$ cat src/rtl/i2c_mem_slave.sv
`default_nettype none
// +----------------------------------------------------------------------------+
// | Module   : i2c_mem_slave                                                   |
// | Purpose  : Oversampled I2C slave fronting a 128 x 8 byte memory; records   |
// |            the address, byte and direction of the last completed access.   |
// | Revision : 1.0                                                             |
// +----------------------------------------------------------------------------+
module i2c_mem_slave #(
  parameter int FILT_LEN = 3
) (
  input  logic       clk,
  input  logic       rst,
  input  logic       scl,
  input  logic       sda_in,
  output logic       sda_oe,
  output logic       busy,
  output logic       done,
  output logic [6:0] last_addr,
  output logic [7:0] last_data,
  output logic       last_op
);

  localparam logic [2:0] S_IDLE      = 3'd0;
  localparam logic [2:0] S_ADDR      = 3'd1;
  localparam logic [2:0] S_ADDR_ACK  = 3'd2;
  localparam logic [2:0] S_WR_DATA   = 3'd3;
  localparam logic [2:0] S_WR_ACK    = 3'd4;
  localparam logic [2:0] S_RD_DATA   = 3'd5;
  localparam logic [2:0] S_RD_ACK    = 3'd6;
  localparam logic [2:0] S_WAIT_STOP = 3'd7;

  localparam logic [2:0] c_filt_max = 3'(FILT_LEN - 1);

  logic [1:0] w_raw;
  logic [1:0] w_filt;
  logic       w_scl, w_sda;
  logic       r_scl_d, r_sda_d;
  logic       w_scl_rise, w_scl_fall, w_start, w_stop;

  logic [2:0] r_state, w_state_nxt;
  logic [2:0] r_bitcnt;
  logic [7:0] r_shift;
  logic [7:0] r_byte;
  logic [6:0] r_addr;
  logic       r_op;
  logic       r_ack_drv;
  logic       r_wr_pend;
  logic       r_sda_oe, w_oe_nxt;
  logic       r_done;
  logic [6:0] r_last_addr;
  logic [7:0] r_last_data;
  logic       r_last_op;
  logic [7:0] r_mem [128];
  logic [7:0] w_rd_byte;

  assign w_raw = {sda_in, scl};

  // Index 0 is scl, index 1 is sda; the filtered level only moves after FILT_LEN agreeing samples.
  for (genvar g = 0; g < 2; g++) begin : g_filt
    logic       r_s1, r_s2, r_f;
    logic [2:0] r_cnt;
    always_ff @(posedge clk) begin
      if (!rst) begin
        r_s1  <= 1'b1;
        r_s2  <= 1'b1;
        r_f   <= 1'b1;
        r_cnt <= '0;
      end else begin
        r_s1 <= w_raw[g];
        r_s2 <= r_s1;
        if (r_s2 == r_f) begin
          r_cnt <= '0;
        end else if (r_cnt == c_filt_max) begin
          r_f   <= r_s2;
          r_cnt <= '0;
        end else begin
          r_cnt <= r_cnt + 3'd1;
        end
      end
    end
    assign w_filt[g] = r_f;
  end

  assign w_scl      = w_filt[0];
  assign w_sda      = w_filt[1];
  assign w_scl_rise = w_scl & ~r_scl_d;
  assign w_scl_fall = ~w_scl & r_scl_d;
  assign w_start    = r_sda_d & ~w_sda & w_scl & r_scl_d;
  assign w_stop     = ~r_sda_d & w_sda & w_scl & r_scl_d;
  assign w_rd_byte  = r_mem[r_addr];

  always_ff @(posedge clk) begin
    if (!rst) r_state <= S_IDLE;
    else      r_state <= w_state_nxt;
  end

  always_comb begin
    w_state_nxt = r_state;
    if (w_stop) begin
      w_state_nxt = S_IDLE;
    end else if (w_start) begin
      w_state_nxt = S_ADDR;
    end else begin
      case (r_state)
        S_ADDR:     if (w_scl_rise && r_bitcnt == 3'd7) w_state_nxt = S_ADDR_ACK;
        S_ADDR_ACK: if (w_scl_fall && r_ack_drv) w_state_nxt = r_op ? S_RD_DATA : S_WR_DATA;
        S_WR_DATA:  if (w_scl_rise && r_bitcnt == 3'd7) w_state_nxt = S_WR_ACK;
        S_WR_ACK:   if (w_scl_fall && r_ack_drv) w_state_nxt = S_WAIT_STOP;
        S_RD_DATA:  if (w_scl_fall && r_bitcnt == 3'd7) w_state_nxt = S_RD_ACK;
        S_RD_ACK:   if (w_scl_rise) w_state_nxt = S_WAIT_STOP;
        default:    ;
      endcase
    end
  end

  // ACK slots span falling edge to falling edge; the read MSB goes out on the edge that closes ADDR_ACK.
  always_comb begin
    busy     = (r_state != S_IDLE);
    w_oe_nxt = r_sda_oe;
    if (w_stop || w_start) begin
      w_oe_nxt = 1'b0;
    end else begin
      case (r_state)
        S_ADDR_ACK: if (w_scl_fall) w_oe_nxt = r_ack_drv ? (r_op & ~w_rd_byte[7]) : 1'b1;
        S_WR_ACK:   if (w_scl_fall) w_oe_nxt = ~r_ack_drv;
        S_RD_DATA:  if (w_scl_fall) w_oe_nxt = (r_bitcnt == 3'd7) ? 1'b0 : ~r_shift[6];
        default:    w_oe_nxt = 1'b0;
      endcase
    end
  end

  always_ff @(posedge clk) begin
    if (!rst) begin
      r_scl_d     <= 1'b1;
      r_sda_d     <= 1'b1;
      r_bitcnt    <= '0;
      r_shift     <= '0;
      r_byte      <= '0;
      r_addr      <= '0;
      r_op        <= 1'b0;
      r_ack_drv   <= 1'b0;
      r_wr_pend   <= 1'b0;
      r_sda_oe    <= 1'b0;
      r_done      <= 1'b0;
      r_last_addr <= '0;
      r_last_data <= '0;
      r_last_op   <= 1'b0;
      for (int i = 0; i < 128; i++) r_mem[i] <= '0;
    end else begin
      r_scl_d  <= w_scl;
      r_sda_d  <= w_sda;
      r_sda_oe <= w_oe_nxt;
      r_done   <= 1'b0;
      if (r_wr_pend) begin
        r_mem[r_addr] <= r_byte;
        r_wr_pend     <= 1'b0;
      end
      if (w_stop) begin
        r_ack_drv <= 1'b0;
        if (r_state == S_WAIT_STOP) begin
          r_done      <= 1'b1;
          r_last_addr <= r_addr;
          r_last_data <= r_byte;
          r_last_op   <= r_op;
        end
      end else if (w_start) begin
        r_bitcnt  <= '0;
        r_ack_drv <= 1'b0;
      end else begin
        case (r_state)
          S_ADDR: if (w_scl_rise) begin
            r_shift  <= {r_shift[6:0], w_sda};
            r_bitcnt <= r_bitcnt + 3'd1;
            if (r_bitcnt == 3'd7) begin
              r_addr <= r_shift[6:0];
              r_op   <= w_sda;
            end
          end
          S_ADDR_ACK, S_WR_ACK: if (w_scl_fall) begin
            r_ack_drv <= ~r_ack_drv;
            r_bitcnt  <= '0;
            if (r_ack_drv && r_state == S_ADDR_ACK && r_op) begin
              r_shift <= w_rd_byte;
              r_byte  <= w_rd_byte;
            end
          end
          S_WR_DATA: if (w_scl_rise) begin
            r_shift  <= {r_shift[6:0], w_sda};
            r_bitcnt <= r_bitcnt + 3'd1;
            if (r_bitcnt == 3'd7) begin
              r_byte    <= {r_shift[6:0], w_sda};
              r_wr_pend <= 1'b1;
            end
          end
          S_RD_DATA: if (w_scl_fall) begin
            r_shift  <= {r_shift[6:0], 1'b0};
            r_bitcnt <= r_bitcnt + 3'd1;
          end
          default: ;
        endcase
      end
    end
  end

  assign sda_oe    = r_sda_oe;
  assign done      = r_done;
  assign last_addr = r_last_addr;
  assign last_data = r_last_data;
  assign last_op   = r_last_op;

endmodule
`default_nettype wire

$ cat config.mk
export PLATFORM = ihp-sg13g2
export DESIGN_NAME = i2c_mem_slave
export DESIGN_NICKNAME = d
export VERILOG_FILES = /design/src/rtl/i2c_mem_slave.sv
export SDC_FILE = /design/constraint.sdc
export NUM_CORES = 2
export LEC_CHECK = 0
export ABC_AREA = 1
export BUFFER_PORTS_ARGS = -buffer_cell sg13g2_buf_4
export CORE_ASPECT_RATIO = 1.4
export CORE_UTILIZATION = 45
export DETAILED_ROUTE_END_ITERATION = 10
export HOLD_SLACK_MARGIN = 0.15
export PLACE_DENSITY = 0.59
export SYNTH_ARGS = -nofsm -noshare
export SYNTH_HDL_FRONTEND = slang
export SYNTH_SLANG_ARGS = --single-unit
$ cat constraint.sdc
create_clock -name clk -period 1.8 [get_ports clk]
set_input_delay 0.18 -clock clk [delete_from_list [all_inputs] [get_ports clk]]
set_output_delay 0.18 -clock clk [all_outputs]
set_load 0.01 [all_outputs]
==> results.md <==
- Status: complete, but fails checks
- Failing checks: max-fanout violations, negative setup slack
- Worst slew margin: between 70% and 80%
- Die Span Y: between 500 and 600 um
- Synth top area share: between 50% and 60%
- Final Non-Filler Cells: ~8300
- Final Hold Viols: 0
- Yosys top cell by area: dfrbpq_1
- Slew @ Worst Pin: ~540 ps
- Vias in the first global route: slightly below 50000
- Cell variety after synth: 32
- XOR/XNOR Fraction of Synth Area: less than 1%
- Synth cell count leaders: nand2_1 (1621), o21ai_1 (1190), dfrbpq_1 (1094)
- Compound-cell area share of the yosys netlist: a little over an eighth
- CTS H-tree lvls: 5
- DP Cell Count: slightly above 8000
- Ys flop type: dfrbpq_1
- Worst-Skew Late Latency: roughly 440 ps
- Minimum clock period: about 1900 ps
- Die width: about 430 um
- Post-synthesis simple-gate area fraction: approximately a quarter
- Top post-synthesis cells by area: dfrbpq_1 (53%), nand2_1 (12%), o21ai_1 (11%)
- Worst R2R End: r_byte[7]
- Post-route ant nets: 0
- Port Buf Inserts: 22
- Nets@finish: between 8000 and 9000
- Count of buffer and inverter cells on the critical path: 6
- CP Capture Type: flip-flop
- Crit path launch type: flip-flop
- TritonCTS Buffers: between 150 and 200
- Setup Skew: between 20 and 30 ps
- Min-Delay Path Depth: 1
- Flop2flop setup slack: -80 ps
- Worst path slowest cell: dfrbpq_2
- Placed cell area: roughly 0.11 mm2
- Avg Cell Area, Syn: roughly 15 um2
- Crit path required time: around 2100 ps
- CTS Root Cell: buf_16
- Core ar.: 0.2219 mm2
- Number of max-cap violations: 0
- Hpwl dp: ~190 mm
- Critical-path maximum fanout: 7
- IO Pins: 23
- Iteration-0 DRC Markers: 3200
- Synth-to-layout area growth: 21.85%
- Syn Std Cell Area: ~0.10 mm2
- Initial Utilization: about 45%
- Final period util: 104.4%
- CTS sink cnt: 1094
- Max stage delay on crit path: 230 ps
- Congestion Overflow GR: 0
- Initial antenna violation count: 0
- GPL Wtd Cong: 0.4824
- Crit path max-delay family: simple AND/OR/NAND/NOR gates
- Mapped Cells: between 6000 and 7000
- Share of the yosys chip area belonging to registers: 53.19%
- Max-fanout violation count: 1
- Share of cells above drive strength 1: between 10% and 20%
- Total GRT Usage: around an eighth
- DRC errors left: 0
- Die footprint: around 0.26 mm2
- Max Freq: about 0.53 GHz
- CTS tree: done
- N_diodes: 0
- Most used cell, CP: nand3_1
- Data arrival, critical path: roughly 2200 ps
- Non-Filler Cell Area, Final: roughly 0.12 mm2
- Max Transition Viols Final: 0
- Taps Inserted: 0
- Worst Hold End: g_filt[0].r_s2
- Total Routed Length: roughly 250 mm
- Pre-antenna DRT Iters: 5
- Yosys Warn Count: 1
- Mux cell area share after synthesis: 0%
- WL/cell: between 30 and 40 um
- Worst min-delay path category: reg2reg
- Largest family of logic cells by synthesized area: simple AND/OR/NAND/NOR gates
- Setup Viol. Count Final: 17
- Max clock buf depth: 4
- RSZ-0062 raised after global routing: true
- Worst Hold Launch: g_filt[0].r_s1
- Peak VDD IR: 22620 uV
- Crit Path Class: reg2reg
- Pin count of the biggest net entering global routing: 17
- Crit-path cells: buf_16 -> buf_16 -> buf_16 -> buf_8 -> buf_2 -> a21oi_2 -> o21ai_1 -> nand3_1 -> nand3_1 -> nand3_1 -> nand2_1 -> nand2_2 -> nand3_1 -> buf_8 -> nand3_1 -> nand2_1 -> a21oi_1
- Clk slew on worst S/H paths: around 20 ps
- Final setup margin: -78.88 ps
- Avg Vias per Cell: 5.964
- P_leak: 6.865 uW
- Register bit total from synthesis: between 1000 and 1500
- Core Rows: 147
- Power Density: 471.7 mW/mm2
- Pwr Total: 57910 uW
- Via Count: 49560
- Most common cell in the netlist: nand2_1
- Worst r2r path cells: 17
- First-pass GRT wire length: ~370 mm
[metrics by stage]
step,setup WS (ps),hold slack [ps],utilization (%),TNS [ps]
after floorplan,365.3,252.6,-,0
after global placement,-304.6,258.4,50.75,-3898
after detailed placement,-319.9,259.7,50.75,-5702
after CTS,-69.68,195.7,55.14,-687.9
after global routing,-208.3,231.0,55.33,-2737
final,-78.88,265.1,55.33,-695.4
[cells by family (layout without fill, tap and decap cells)]
| family | Yosys count | after routing |
|---|---|---|
| xor+xnor | 2 | 2 |
| other cells | 1 | 1094 |
| flops | 1094 | 1094 |
| buf+inv | 989 | 1560 |
| compound gates | 1477 | 1477 |
| simple gates | 3082 | 3082 |
[layer usage]
metal,vias to the layer above,track usage [%],routed length [um]
Metal1,24770,-,-
Metal2,23300,31.42,133000
Metal3,1473,18.67,104800
Metal4,22,0.4259,12290
Metal5,-,0,158
[area by class of cell]
| class | instances | area, um2 |
|---|---|---|
| Sequential cell | 1094 | 53600 |
| Clock inverter | 1 | 7.258 |
| Inverter | 386 | 2297 |
| Tie cell | 1094 | 7940 |
| Fill cell | 12380 | 99130 |
| Clock buffer | 195 | 8845 |
| Timing Repair Buffer | 978 | 11680 |
| Multi-Input combinational cell | 4561 | 38410 |
[how the worst max path moves through the flow]
stage | end | cells past startpoint
3_5_place_dp | r_byte[0] | 15
3_3_place_gp | r_byte[0] | 15
5_1_grt | r_byte[4] | 17
2_1_floorplan | r_byte[4] | 19
6_report | r_byte[7] | 17
4_1_cts | r_byte[6] | 15
[registers in the layout (all words and copies together), names as in the netlist, 2 cells and up, named ones only]
signal / cells
r_mem: 1024
last_data: 8
r_byte: 8
last_addr: 7
r_addr: 7
r_shift: 7
g_filt.r_cnt: 6
r_bitcnt: 3
r_state: 3
g_filt.r_f: 2
g_filt.r_s1: 2
g_filt.r_s2: 2
[worst reg2reg max path, delay by kind of cell, from the launching register on]
kind            cells  stage delay, ps
compound gates      3             210
flops               1             230
buf+inv             6             560
simple gates        8             790
[report_power, final]
part           switching, uW  internal, uW
Combinational            833           266
Sequential              88.9         33100
Clock                   7880         15800
[cells in the final DEF, fill, tap and decap left out, drive strengths merged]
| master | synthesis | routed |
|---|---|---|
| and3 | 1 | 1 |
| nor2b | 6 | 6 |
| buf | 603 | 1169 |
| nand2 | 1625 | 1625 |
| nor3 | 42 | 42 |
| a21oi | 283 | 283 |
| nand3 | 648 | 648 |
| nand2b | 319 | 319 |
| inv | 386 | 387 |
| tiehi | 1 | 1094 |
| nand3b | 81 | 81 |
| xnor2 | 2 | 2 |
| nor2 | 353 | 353 |
| o21ai | 1190 | 1190 |
| a21o | 3 | 3 |
| dfrbpq | 1094 | 1094 |
| nand4 | 3 | 3 |
| a22oi | 1 | 1 |
| dlygate4sd3 | 0 | 4 |
| and2 | 4 | 4 |
[what timing repair did]
item / 4_1_cts / 5_1_grt
setup endpoints to repair: 16 / 82
pin swaps: 52 / 42
hold endpoints to repair: 15 / 0
setup buffers: 7 / 6
hold buffers: 4 / 0
resized for setup: 114 / 67
Note: power is estimated with default switching activity, not from simulation.
